$ cat src/rtl/pipe_ctrl_pkg.sv
// Shared types and constants for the pipeline sequencer.
//   MC_CNT_W    width of the multi-cycle length field and down-counter
//   STALL_W     stall vector width: [0]=pc [1]=if_id [2]=id_ex [3]=ex_mem [4]=mem_wb [5]=wb
//   mc_state_e  IDLE/RUN/DONE states of the multi-cycle sequencer
//   STALL_*     stall vector constants, one per requesting stage
package pipe_ctrl_pkg;

    localparam int unsigned MC_CNT_W = 6;
    localparam int unsigned STALL_W  = 6;

    typedef enum logic [1:0] {
        MC_IDLE = 2'd0,
        MC_RUN  = 2'd1,
        MC_DONE = 2'd2
    } mc_state_e;

    // A stage's stall holds its own register and every register in front of it.
    localparam logic [STALL_W-1:0] STALL_NONE = 6'b000000;
    localparam logic [STALL_W-1:0] STALL_IF   = 6'b000011;
    localparam logic [STALL_W-1:0] STALL_ID   = 6'b000111;
    localparam logic [STALL_W-1:0] STALL_EX   = 6'b001111;
    localparam logic [STALL_W-1:0] STALL_MEM  = 6'b011111;

endpackage : pipe_ctrl_pkg

$ cat src/rtl/pipe_ctrl_mc_seq.sv
// Multi-cycle EX operation sequencer (MULT/DIV): IDLE/RUN/DONE FSM with a
// down-counter holding the remaining extra cycles.
// Ports:
//   clk, rst      clock, synchronous active-high reset
//   start_i       EX presents a multi-cycle op this cycle
//   cycles_i      extra cycles the op needs
//   cancel_i      abort the in-flight op
//   flush_i       pipeline flush, also aborts the op
//   hold_i        MEM stall; keeps the result parked in DONE
//   mc_stall_o    EX-stage stall request (combinational)
//   mc_busy_o     FSM not in IDLE (combinational)
//   mc_done_o     result valid in EX this cycle (combinational)
module pipe_ctrl_mc_seq
    import pipe_ctrl_pkg::*;
(
    input  logic                clk,
    input  logic                rst,
    input  logic                start_i,
    input  logic [MC_CNT_W-1:0] cycles_i,
    input  logic                cancel_i,
    input  logic                flush_i,
    input  logic                hold_i,
    output logic                mc_stall_o,
    output logic                mc_busy_o,
    output logic                mc_done_o
);

    mc_state_e           state_q, state_d;
    logic [MC_CNT_W-1:0] cnt_q, cnt_d;
    logic                abort;
    logic                accept;

    assign abort  = flush_i | cancel_i;
    assign accept = start_i & ~abort;

    // State and counter registers.
    always_ff @(posedge clk) begin
        if (rst) begin
            state_q <= MC_IDLE;
            cnt_q   <= '0;
        end else begin
            state_q <= state_d;
            cnt_q   <= cnt_d;
        end
    end

    // Next state and counter.
    always_comb begin
        state_d = state_q;
        cnt_d   = cnt_q;
        unique case (state_q)
            MC_IDLE: begin
                if (accept) begin
                    if (cycles_i == '0) begin
                        state_d = MC_DONE;
                    end else begin
                        state_d = MC_RUN;
                        cnt_d   = cycles_i;
                    end
                end
            end
            MC_RUN: begin
                if (abort) begin
                    state_d = MC_IDLE;
                    cnt_d   = '0;
                end else begin
                    // cnt_q is at least 1 in RUN, so this cannot wrap.
                    cnt_d = cnt_q - MC_CNT_W'(1);
                    if (cnt_q == MC_CNT_W'(1)) begin
                        state_d = MC_DONE;
                    end
                end
            end
            MC_DONE: begin
                if (abort) begin
                    state_d = MC_IDLE;
                    cnt_d   = '0;
                end else if (!hold_i) begin
                    state_d = MC_IDLE;
                end
            end
            default: begin
                state_d = MC_IDLE;
                cnt_d   = '0;
            end
        endcase
    end

    // Outputs from state and inputs.
    always_comb begin
        mc_stall_o = 1'b0;
        mc_busy_o  = 1'b0;
        mc_done_o  = 1'b0;
        unique case (state_q)
            MC_IDLE: mc_stall_o = accept;
            MC_RUN: begin
                mc_stall_o = 1'b1;
                mc_busy_o  = 1'b1;
            end
            MC_DONE: begin
                mc_busy_o = 1'b1;
                // An abort in DONE discards the result.
                mc_done_o = ~abort;
            end
            default: begin
                mc_stall_o = 1'b0;
            end
        endcase
    end

endmodule : pipe_ctrl_mc_seq

$ cat src/rtl/pipe_ctrl.sv
// Central pipeline sequencer: merges stage stall requests into one per-register
// stall vector, sequences multi-cycle EX ops, requests id_ex bubbles and
// turns a MEM-stage exception/redirect into a flush.
// Ports:
//   clk, rst         clock, synchronous active-high reset
//   if/id/ex/mem_stallreq_i  per-stage stall requests
//   flush_req_i      MEM-stage exception/redirect
//   mc_start_i, mc_cycles_i, mc_cancel_i   multi-cycle op control
//   stall_o          per-register hold vector
//   flush_o          clear if_id/id_ex/ex_mem this cycle
//   id_ex_bubble_o   id_ex loads a NOP
//   mc_busy_o, mc_done_o  multi-cycle status
// All outputs are combinational and forced to 0 while rst is high.
module pipe_ctrl
    import pipe_ctrl_pkg::*;
(
    input  logic                clk,
    input  logic                rst,
    input  logic                if_stallreq_i,
    input  logic                id_stallreq_i,
    input  logic                ex_stallreq_i,
    input  logic                mem_stallreq_i,
    input  logic                flush_req_i,
    input  logic                mc_start_i,
    input  logic [MC_CNT_W-1:0] mc_cycles_i,
    input  logic                mc_cancel_i,
    output logic [STALL_W-1:0]  stall_o,
    output logic                flush_o,
    output logic                id_ex_bubble_o,
    output logic                mc_busy_o,
    output logic                mc_done_o
);

    logic mc_stall;
    logic mc_busy;
    logic mc_done;

    pipe_ctrl_mc_seq u_mc_seq (
        .clk        (clk),
        .rst        (rst),
        .start_i    (mc_start_i),
        .cycles_i   (mc_cycles_i),
        .cancel_i   (mc_cancel_i),
        .flush_i    (flush_req_i),
        .hold_i     (mem_stallreq_i),
        .mc_stall_o (mc_stall),
        .mc_busy_o  (mc_busy),
        .mc_done_o  (mc_done)
    );

    // Stall priority encoder, oldest stage wins; flush overrides everything.
    always_comb begin
        stall_o        = STALL_NONE;
        flush_o        = 1'b0;
        id_ex_bubble_o = 1'b0;
        mc_busy_o      = 1'b0;
        mc_done_o      = 1'b0;
        if (!rst) begin
            if (flush_req_i) begin
                flush_o = 1'b1;
            end else if (mem_stallreq_i) begin
                stall_o = STALL_MEM;
            end else if (ex_stallreq_i || mc_stall) begin
                stall_o = STALL_EX;
            end else if (id_stallreq_i) begin
                stall_o = STALL_ID;
            end else if (if_stallreq_i) begin
                stall_o = STALL_IF;
            end
            // ID holds while EX advances: feed a NOP into EX.
            id_ex_bubble_o = stall_o[2] & ~stall_o[3] & ~flush_o;
            mc_busy_o      = mc_busy;
            mc_done_o      = mc_done;
        end
    end

endmodule : pipe_ctrl

$ cat config.mk
export PLATFORM = asap7
export DESIGN_NAME = pipe_ctrl
export DESIGN_NICKNAME = d
export VERILOG_FILES = /design/src/rtl/pipe_ctrl_pkg.sv /design/src/rtl/pipe_ctrl_mc_seq.sv /design/src/rtl/pipe_ctrl.sv
export SDC_FILE = /design/constraint.sdc
export NUM_CORES = 1
export LEC_CHECK = 0
export BUFFER_PORTS_ARGS = -buffer_cell BUFx2_ASAP7_75t_R
export CAP_MARGIN = 0
export CORE_MARGIN = 1
export CORE_UTILIZATION = 40
export CORNER = BC
export DETAILED_ROUTE_END_ITERATION = 10
export GPL_ROUTABILITY_DRIVEN = 0
export GPL_TIMING_DRIVEN = 0
export PLACE_DENSITY = 0.68
export SKIP_LAST_GASP = 1
export SYNTH_ARGS = -nofsm -noshare
export SYNTH_HDL_FRONTEND = slang
export SYNTH_SLANG_ARGS = --single-unit
$ cat constraint.sdc
# times in ps, capacitances in fF
create_clock -name clk -period 195 [get_ports clk]
set_clock_uncertainty 20 [all_clocks]
set_input_delay 39 -clock clk [delete_from_list [all_inputs] [get_ports clk]]
set_output_delay 39 -clock clk [all_outputs]
set_load 1 [all_outputs]
==> results.sh, run 1 <==
export IMPL_grt_start_max_net_pins=11
export IMPL_synth_seq_cells=8
export IMPL_drive_above_1_share_pct=54.9
export IMPL_status="finished with violations"
export IMPL_cts_max_level=1
export IMPL_cp_arrival_ps=162
export IMPL_worstSetupStartpoint="flush_req_i"
export IMPL_core_um2=22.3
export IMPL_hold_viol_final=0
export IMPL_finalCriticalPeriod_ps=221
export IMPL_antenna_cells=0
export IMPL_start_util_pct=43.6
export IMPL_rr_endpoint="u_mc_seq.cnt_q[3]"
export IMPL_synth_cell_type_count=26
export IMPL_ctsHoldBuffers=0
export IMPL_yosys_warnings=1
export IMPL_route_m3_wl_um=99
export IMPL_finalMaxSlewViolations=0
export IMPL_avgRoutedWirePerCell_um=1.39
export IMPL_relSlewSlack_pct=84.4
export IMPL_vdd_drop_max_v=0.0175
export IMPL_viasPerCell=5.60
export IMPL_ios=25
export IMPL_dr_wl_m4_um=22
export IMPL_pwr_density_cell_nw_per_um2=41900
export IMPL_hold_path_class="input pin to register"
export IMPL_leakage_nw=9.27
export IMPL_hold_path_depth=2
export IMPL_fmax_mhz=4520
export IMPL_drt_iter0_drc=37
export IMPL_postLayoutCoreUtil_pct=61.4
export IMPL_tightest_slew_ps=49.8
export IMPL_cts_tree="done"
export IMPL_crit_path_max_fanout=6
export IMPL_rows=17
export IMPL_r2r_setup_slack_ps=-6
export IMPL_routed_top_layer="M5"
export IMPL_end_kind="primary output"
export IMPL_syn_nets=95
export IMPL_syn_to_final_growth_pct=40.9
export IMPL_violations="negative setup slack"
export IMPL_clkPwrFrac_pct=7.4
export IMPL_rsz0062_at_grt="true"
export IMPL_fin_crit_sh_pct=113
export IMPL_dr_pass1_iters=4
export IMPL_p_seq_share_pct=23.7
export IMPL_grt_pass1_wl_um=330
export IMPL_layout_setup_ws_ps=-26.2
export IMPL_dieArea_um2=48.0
export IMPL_share_comb_of_total_power_pct=68.9
export IMPL_die_h_um=6.93
export IMPL_ant_nets=0
export IMPL_clk_latency_ps=28
export IMPL_cts_max_path_buffers=2
export IMPL_cts_inserted_buffers=3
export IMPL_wl_m2_um=66
export IMPL_fin_nets=130
export IMPL_syn_area_um2=9.73
export IMPL_dp_hpwl_um=152
export IMPL_fin_area_um2=13.7
export IMPL_dpl_cell_area_um2=12.5
export IMPL_endpoint="stall_o[1]"
export IMPL_worstRegToRegCells=7
export IMPL_io_buffers=23
export IMPL_grt_pass1_vias=814
export IMPL_clk_pin_slew_worst_paths_ps=11
export IMPL_switching_share_pct=36.3
export IMPL_die_x_um=6.93
export IMPL_ys_seq_area_share_pct=24.0
export IMPL_grt_util_all_layers_pct=5.25
export IMPL_cts_sinks=8
export IMPL_drcViolationCount=0
export IMPL_start_kind="input pin"
export IMPL_rr_startpoint="u_mc_seq.state_q[1]"
export IMPL_setup_violations=13
export IMPL_p_switching_uw=209
export IMPL_gr_total_overflow=0
export IMPL_critPathKind="input pin to primary output"
export IMPL_cts_root_buf="BUFx2"
export IMPL_synth_area_per_cell_um2=0.122
export IMPL_cp_required_ps=136
export IMPL_num_vias=823
export IMPL_synth_cells=80
export IMPL_p_int_uw=365
export IMPL_drv_cap=0
export IMPL_totalWireLength_um=205
area by class of cell:
| type | count | area, um^2 |
|---|---|---|
| tie cells | 1 | 0.0437 |
| repair buffers | 30 | 2.49 |
| multi-input cells | 59 | 6.62 |
| flip-flops and latches | 8 | 2.33 |
| inverters | 5 | 0.262 |
| well taps | 34 | 0.991 |
| clock buffers | 3 | 0.219 |
| plain buffers | 7 | 0.744 |
| fillers | 133 | 8.60 |
registers in the layout, summed over array words and instances, names as in the netlist:
| name | cells |
|---|---|
| u_mc_seq.cnt_q | 6 |
| u_mc_seq.state_q | 2 |
metrics by stage:
stage | hold WS [ps] | power (mW) | instances | setup slack (ps) | setup TNS [ps]
3_5_place_dp | 30.3 | 0.482 | 137 | -34.6 | -175
3_3_place_gp | 29.4 | 0.479 | 137 | -32.7 | -168
2_1_floorplan | 15.7 | 0.445 | 80 | 1.98 | 0
5_1_grt | 0.384 | 0.594 | 147 | -31.3 | -205
4_1_cts | 0.841 | 0.552 | 144 | -27.5 | -120
6_report | 0.774 | 0.574 | 147 | -26.2 | -149
power by group through the flow:
stage	logic, mW	registers, mW	clock network [mW]
6_report	0.396	0.136	0.0423
5_1_grt	0.411	0.138	0.0455
4_1_cts	0.372	0.136	0.0432
3_5_place_dp	0.345	0.137	0
3_3_place_gp	0.343	0.136	0
2_1_floorplan	0.311	0.134	0
worst max-delay path: stages:
cell     delay, ps
BUFx2           15
NOR2x2          15
NAND2x1         14
AOI21x1          8
OR3x2           26
OA31x2          19
BUFx3           13
BUFx3           12
layer usage:
layer	vias up	track usage (%)
M1	347	-
M2	394	10.4
M3	58	10.3
M4	24	3.00
M5	0	1.93
M6	0	0
M7	-	0
worst min path at each step:
stage / slack (ps) / startpoint / end
after floorplan: 16 / rst / u_mc_seq.state_q[1]
after global placement: 29 / u_mc_seq.cnt_q[5] / u_mc_seq.cnt_q[5]
after CTS: 0.8 / rst / u_mc_seq.state_q[1]
after detailed placement: 30 / u_mc_seq.cnt_q[5] / u_mc_seq.cnt_q[5]
final: 0.8 / rst / u_mc_seq.state_q[1]
after global routing: 0.4 / rst / u_mc_seq.state_q[1]
repair_timing:
action | 4_1_cts | 5_1_grt
pin swaps | 4 | 2
setup buffers | 4 | 3
endpoints found under the hold margin | 0 | 0
setup endpoints to repair | 6 | 7
resized for setup | 12 | 6
synth_stat cells:
library cell	n	share of area [%]
AOI221x1	1	2.1
BUFx6f	1	1.5
NAND2x1	10	9.0
AND3x1	6	5.4
AND3x2	4	4.2
XOR2x2	2	3.3
OR3x1	2	1.8
OAI21x1	1	1.2
OA31x2	1	2.2
AO22x1	1	1.3
INVx1	5	2.2
AND4x1	3	3.1
AO221x1	6	9.0
NOR2x1	3	2.7
NAND3x1	1	1.6
BUFx2	6	4.5
OA211x2	1	1.2
AOI21x1	4	4.8
OA21x2	1	1.0
AO21x1	1	0.90
XNOR2x2	3	4.9
OR4x1	1	1.0
AND2x2	6	5.4
OR2x2	1	0.90
DFFHQNx1	8	24
TIELOx1	1	0.45
logic make-up after synthesis:
group / share of synthesized area, %
buffers and inverters: 8.25
AND/OR/NAND/NOR: 35.2
flip-flops: 24.0
AO/OA/AOI/OAI: 23.8
other: 0.450
XOR/XNOR: 8.25
cells in the final DEF, fill, tap and decap left out, types with 2 or more instances in the layout:
| cell | Yosys | routed |
|---|---|---|
| INVx1 | 5 | 4 |
| DFFHQNx1 | 8 | 8 |
| NOR2x1 | 3 | 2 |
| XOR2x2 | 2 | 2 |
| AO221x1 | 6 | 6 |
| AND3x2 | 4 | 4 |
| BUFx2 | 6 | 23 |
| NAND2x1 | 10 | 10 |
| AND2x2 | 6 | 6 |
| AOI21x1 | 4 | 4 |
| XNOR2x2 | 3 | 3 |
| BUFx6f | 1 | 5 |
| AND3x1 | 6 | 6 |
| AND4x1 | 3 | 3 |
| BUFx3 | 0 | 12 |
(Power assumes the default switching activity.)
==> run 2, diff against run 1 <==
--- a/config.mk
+++ b/config.mk
@@ -8,12 +8,13 @@
 export BUFFER_PORTS_ARGS = -buffer_cell BUFx2_ASAP7_75t_R
 export CAP_MARGIN = 0
 export CORE_MARGIN = 1
-export CORE_UTILIZATION = 40
+export CORE_UTILIZATION = 45
 export CORNER = BC
 export DETAILED_ROUTE_END_ITERATION = 10
 export GPL_ROUTABILITY_DRIVEN = 0
 export GPL_TIMING_DRIVEN = 0
-export PLACE_DENSITY = 0.68
+export PLACE_DENSITY = 0.74
+export SETUP_SLACK_MARGIN = 10.0
 export SKIP_LAST_GASP = 1
 export SYNTH_ARGS = -nofsm -noshare
 export SYNTH_HDL_FRONTEND = slang
==> results.sh, run 2 (synthesis gave the netlist of run 1 again) <==
export IMPL_critPathKind="register to primary output"
export IMPL_fin_nets=132
export IMPL_num_vias=845
export IMPL_die_x_um=6.65
export IMPL_dr_pass1_iters=4
export IMPL_gr_total_overflow=0
export IMPL_end_kind="primary output"
export IMPL_cts_max_path_buffers=2
export IMPL_final_cells=147
export IMPL_hold_path_depth=2
export IMPL_grt_start_max_net_pins=11
export IMPL_antenna_cells=0
export IMPL_dp_hpwl_um=155
export IMPL_violations="negative setup slack"
export IMPL_syn_to_final_growth_pct=43.2
export IMPL_largest_reg_flops=6
export IMPL_reg_largest_list="u_mc_seq.cnt_q x6, u_mc_seq.state_q x2"
export IMPL_relSlewSlack_pct=85.0
export IMPL_finalMaxSlewViolations=0
export IMPL_most_common_layout_cells="BUFx2 (24), BUFx3 (12), NAND2x1 (9)"
export IMPL_postLayoutCoreUtil_pct=70.2
export IMPL_drt_iter0_drc=34
export IMPL_ios=25
export IMPL_clk_latency_ps=28
export IMPL_hold_viol_final=0
export IMPL_finalCriticalPeriod_ps=224
export IMPL_final_common_cell="BUFx2"
export IMPL_fillers=113
export IMPL_grt_pass1_wl_um=346
export IMPL_tightest_slew_ps=48.0
export IMPL_grt_pass1_vias=821
export IMPL_cts_tree="done"
export IMPL_dieArea_um2=44.2
export IMPL_start_util_pct=49.0
export IMPL_crit_path_max_fanout=4
export IMPL_totalWireLength_um=206
export IMPL_regMostFlops="u_mc_seq.cnt_q"
export IMPL_viasPerCell=5.75
export IMPL_status="finished with violations"
export IMPL_leakage_nw=9.57
export IMPL_cts_root_buf="BUFx2"
export IMPL_pwr_density_cell_nw_per_um2=42700
export IMPL_cp_required_ps=136
export IMPL_pre_cts_slack_ps=-30.8
export IMPL_worstRegToRegCells=9
export IMPL_dp_cells=135
export IMPL_fmax_mhz=4470
export IMPL_rsz0062_at_grt="true"
export IMPL_cts_inserted_buffers=3
export IMPL_drive_above_1_share_pct=56.5
export IMPL_hold_path_class="input pin to register"
export IMPL_io_buffers=23
export IMPL_multiInputGateArea_um2=6.68
export IMPL_die_h_um=6.65
export IMPL_cts_sinks=8
export IMPL_drcViolationCount=0
export IMPL_drv_cap=0
export IMPL_clk_pin_slew_worst_paths_ps=11
export IMPL_layout_setup_ws_ps=-28.8
export IMPL_core_um2=19.8
export IMPL_rows=16
export IMPL_cts_max_level=1
export IMPL_setup_tns_ps=-152
export IMPL_vdd_drop_max_v=0.0163
export IMPL_ant_nets=0
export IMPL_fin_crit_sh_pct=115
export IMPL_ff_latch_area_um2=2.33
export IMPL_cp_arrival_ps=165
export IMPL_setup_violations=12
export IMPL_r2r_setup_slack_ps=-7
export IMPL_grt_util_all_layers_pct=6.33
export IMPL_start_kind="register"
export IMPL_avgRoutedWirePerCell_um=1.40
## run 2: changes by cell type in the layout (fill, tap and decap cells not counted), sizes merged
cell	previous run	this run
BUF	40	42
## run 2: what timing repair did
item | in CTS | in global routing
resized for setup | 17 | 2
pin swaps | 7 | 4
setup buffers | 7 | 1
gates cloned | 1 | 0
endpoints found under the setup margin | 8 | 15
hold buffers | 0 | 0
## run 2: critical path, cell delays in order (launching register included)
cell and delay, ps:
DFFHQNx1 37, BUFx6f 16, INVx4 5, AOI21x1 6, OR3x1 26, OA31x2 20
BUFx3 13, BUFx3 12
## run 2: metal layers
layer	routed length, um	share of wire, %	track usage (%)
M7	0	0	0
M6	0	0	0
M5	15	7.3	2.98
M4	19	9.2	3.01
M3	99	48	11.6
M2	72	35	13.7
## run 2: cell type report
class / count / share of cell area (%)
Timing Repair Buffer: 32 / 19.5
Buffer: 7 / 5.34
Clock buffer: 3 / 1.57
Tie cell: 1 / 0.314
Tap cell: 32 / 6.70
Multi-Input combinational cell: 59 / 48.0
Sequential cell: 8 / 16.8
Inverter: 5 / 1.88
## run 2: path summary, 6_finish.rpt
| path | startpoint | to |
|---|---|---|
| worst max-delay path | u_mc_seq.state_q[1] | stall_o[1] |
| worst min-delay path | rst | u_mc_seq.state_q[1] |
| worst max register to register | u_mc_seq.state_q[1] | u_mc_seq.cnt_q[1] |
| worst min register to register | u_mc_seq.cnt_q[5] | u_mc_seq.cnt_q[5] |
## run 2: through the flow
stage	instance area [um^2]	hold WS, ps	power [mW]
2_1_floorplan	9.83	15.7	0.446
3_3_place_gp	12.4	29.4	0.480
3_5_place_dp	12.4	30.1	0.483
4_1_cts	13.8	1.04	0.587
5_1_grt	13.9	1.29	0.614
6_report	13.9	1.12	0.595
## run 2: where the power goes
group          switching [mW]  internal [mW]  total [mW]
clock network          0.0219         0.0206      0.0425
registers              0.0245          0.112       0.136
logic                   0.169          0.247       0.416
total                   0.216          0.379       0.595
==> run 3, diff against run 2 <==
--- a/config.mk
+++ b/config.mk
@@ -14,7 +14,7 @@
 export GPL_ROUTABILITY_DRIVEN = 0
 export GPL_TIMING_DRIVEN = 0
 export PLACE_DENSITY = 0.74
-export SETUP_SLACK_MARGIN = 10.0
+export SETUP_SLACK_MARGIN = 5.0
 export SKIP_LAST_GASP = 1
 export SYNTH_ARGS = -nofsm -noshare
 export SYNTH_HDL_FRONTEND = slang
==> results.sh, run 3 (synthesis gave the netlist of run 1 again) <==
export IMPL_fin_nets=131
export IMPL_holdWs_ps=2.09
export IMPL_wl_m2_um=74
export IMPL_antenna_cells=0
export IMPL_cp_num_buf_inv=4
export IMPL_relSlewSlack_pct=84.9
export IMPL_reg_largest_list="u_mc_seq.cnt_q x6, u_mc_seq.state_q x2"
export IMPL_vdd_drop_max_v=0.0154
export IMPL_dr_wl_m4_um=18
export IMPL_totalWireLength_um=211
export IMPL_max_stage_delay_ps=37
export IMPL_rsz0062_at_grt="true"
export IMPL_dr_pass1_iters=4
export IMPL_gr_total_overflow=0
export IMPL_pwr_density_cell_nw_per_um2=42600
export IMPL_drt_iter0_drc=34
export IMPL_crit_family="buffers and inverters"
export IMPL_largest_reg_flops=6
export IMPL_status="finished with violations"
export IMPL_worstPathCellList="BUFx6f > INVx4 > AOI21x1 > OR3x1 > OA31x2 > BUFx3 > BUFx3"
export IMPL_final_cells=146
export IMPL_route_m3_wl_um=102
export IMPL_violations="negative setup slack"
export IMPL_cts_max_level=1
export IMPL_rows=16
export IMPL_core_um2=19.8
export IMPL_regMostFlops="u_mc_seq.cnt_q"
export IMPL_grt_pass1_wl_um=348
export IMPL_fillers=115
export IMPL_final_common_cell="BUFx2"
export IMPL_avgRoutedWirePerCell_um=1.45
export IMPL_rr_startpoint="u_mc_seq.state_q[1]"
export IMPL_finalCriticalPeriod_ps=224
export IMPL_cts_root_buf="BUFx2"
export IMPL_end_kind="primary output"
export IMPL_die_h_um=6.65
export IMPL_syn_to_final_growth_pct=42.3
export IMPL_grt_pass1_vias=821
export IMPL_start_kind="register"
export IMPL_ant_nets=0
export IMPL_cp_required_ps=136
export IMPL_critPathSlowestCell="DFFHQNx1"
export IMPL_critPathKind="register to primary output"
export IMPL_r2r_setup_slack_ps=-8
export IMPL_grt_start_max_net_pins=11
export IMPL_dpl_cell_area_um2=12.4
export IMPL_fin_area_um2=13.8
export IMPL_cts_max_path_buffers=2
export IMPL_drv_cap=0
export IMPL_multiInputGateArea_um2=6.68
export IMPL_grt_util_all_layers_pct=6.34
export IMPL_tightest_slew_ps=48.2
export IMPL_leakage_nw=9.49
export IMPL_clk_latency_ps=28
export IMPL_fin_crit_sh_pct=115
export IMPL_viasPerCell=5.84
export IMPL_fmax_mhz=4460
export IMPL_setup_tns_ps=-161
export IMPL_setup_violations=12
export IMPL_num_vias=853
export IMPL_dp_hpwl_um=155
export IMPL_ios=25
export IMPL_layout_setup_ws_ps=-29.1
export IMPL_hold_path_depth=2
export IMPL_hold_viol_final=0
export IMPL_cts_sinks=8
export IMPL_finalMaxSlewViolations=0
export IMPL_clk_pin_slew_worst_paths_ps=11
export IMPL_cp_arrival_ps=165
export IMPL_dp_cells=135
export IMPL_dieArea_um2=44.2
export IMPL_cts_tree="done"
export IMPL_drive_above_1_share_pct=56.1
export IMPL_most_common_layout_cells="BUFx2 (24), BUFx3 (11), NAND2x1 (9)"
export IMPL_start_util_pct=49.0
export IMPL_crit_path_max_fanout=4
export IMPL_die_x_um=6.65
export IMPL_cts_inserted_buffers=3
export IMPL_rr_endpoint="u_mc_seq.cnt_q[4]"
export IMPL_worstRegToRegCells=9
export IMPL_io_buffers=23
export IMPL_ctsHoldBuffers=0
export IMPL_min_from="rst"
export IMPL_ff_latch_area_um2=2.33
export IMPL_min_to="u_mc_seq.state_q[1]"
export IMPL_crit_top_cell="BUFx3"
export IMPL_drcViolationCount=0
export IMPL_hold_path_class="input pin to register"
export IMPL_postLayoutCoreUtil_pct=69.8
run 3: changes by cell type in the layout (fill, tap and decap cells not counted):
| cell | previous run | this run |
|---|---|---|
| BUFx3 | 12 | 11 |
run 3: how the worst max path moves through the flow:
| stage | depth (start not counted) | to | slack, ps | from |
|---|---|---|---|---|
| after global placement | 8 | stall_o[1] | -30 | flush_req_i |
| after floorplan | 6 | u_mc_seq.cnt_q[1] | 4 | mc_cycles_i[5] |
| after detailed placement | 8 | stall_o[1] | -31 | flush_req_i |
| final | 7 | stall_o[1] | -29 | u_mc_seq.state_q[1] |
| after global routing | 7 | stall_o[1] | -35 | u_mc_seq.state_q[1] |
| after CTS | 7 | stall_o[1] | -30 | u_mc_seq.state_q[1] |
run 3: through the flow:
step | setup WS, ps | power [mW]
CTS | -29.7 | 0.571
detailed placement | -30.8 | 0.483
global route | -35.1 | 0.608
finish | -29.1 | 0.589
global placement | -29.9 | 0.480
floorplan | 3.82 | 0.446
run 3: report_power, final:
part           switching (mW)  total [mW]  internal [mW]
Sequential             0.0245       0.136          0.112
Clock                  0.0218      0.0424         0.0206
Combinational           0.169       0.410          0.241
Total                   0.215       0.589          0.374
run 3: timing repair:
action                     in CTS  in global routing
cloned                          0                  1
pin swaps                       3                  5
gates resized for setup        13                  6
setup endpoints to repair       6                 15
setup buffers                   6                  1
run 3: cell type report:
cell class | count | area share [%]
Multi-Input combinational cell | 59 | 48.3
Tie cell | 1 | 0.316
Buffer | 7 | 5.37
Inverter | 5 | 1.90
Clock buffer | 3 | 1.58
Timing Repair Buffer | 31 | 19.0
Tap cell | 32 | 6.74
Sequential cell | 8 | 16.9
run 3: per-layer routing:
metal / vias up / GRT usage (%) / share of wire (%)
M7: - / 0 / 0
M6: 0 / 0 / 0
M5: 0 / 2.98 / 7.1
M4: 22 / 3.01 / 8.5
M3: 57 / 11.9 / 48
M2: 425 / 13.4 / 35
M1: 349 / - / -
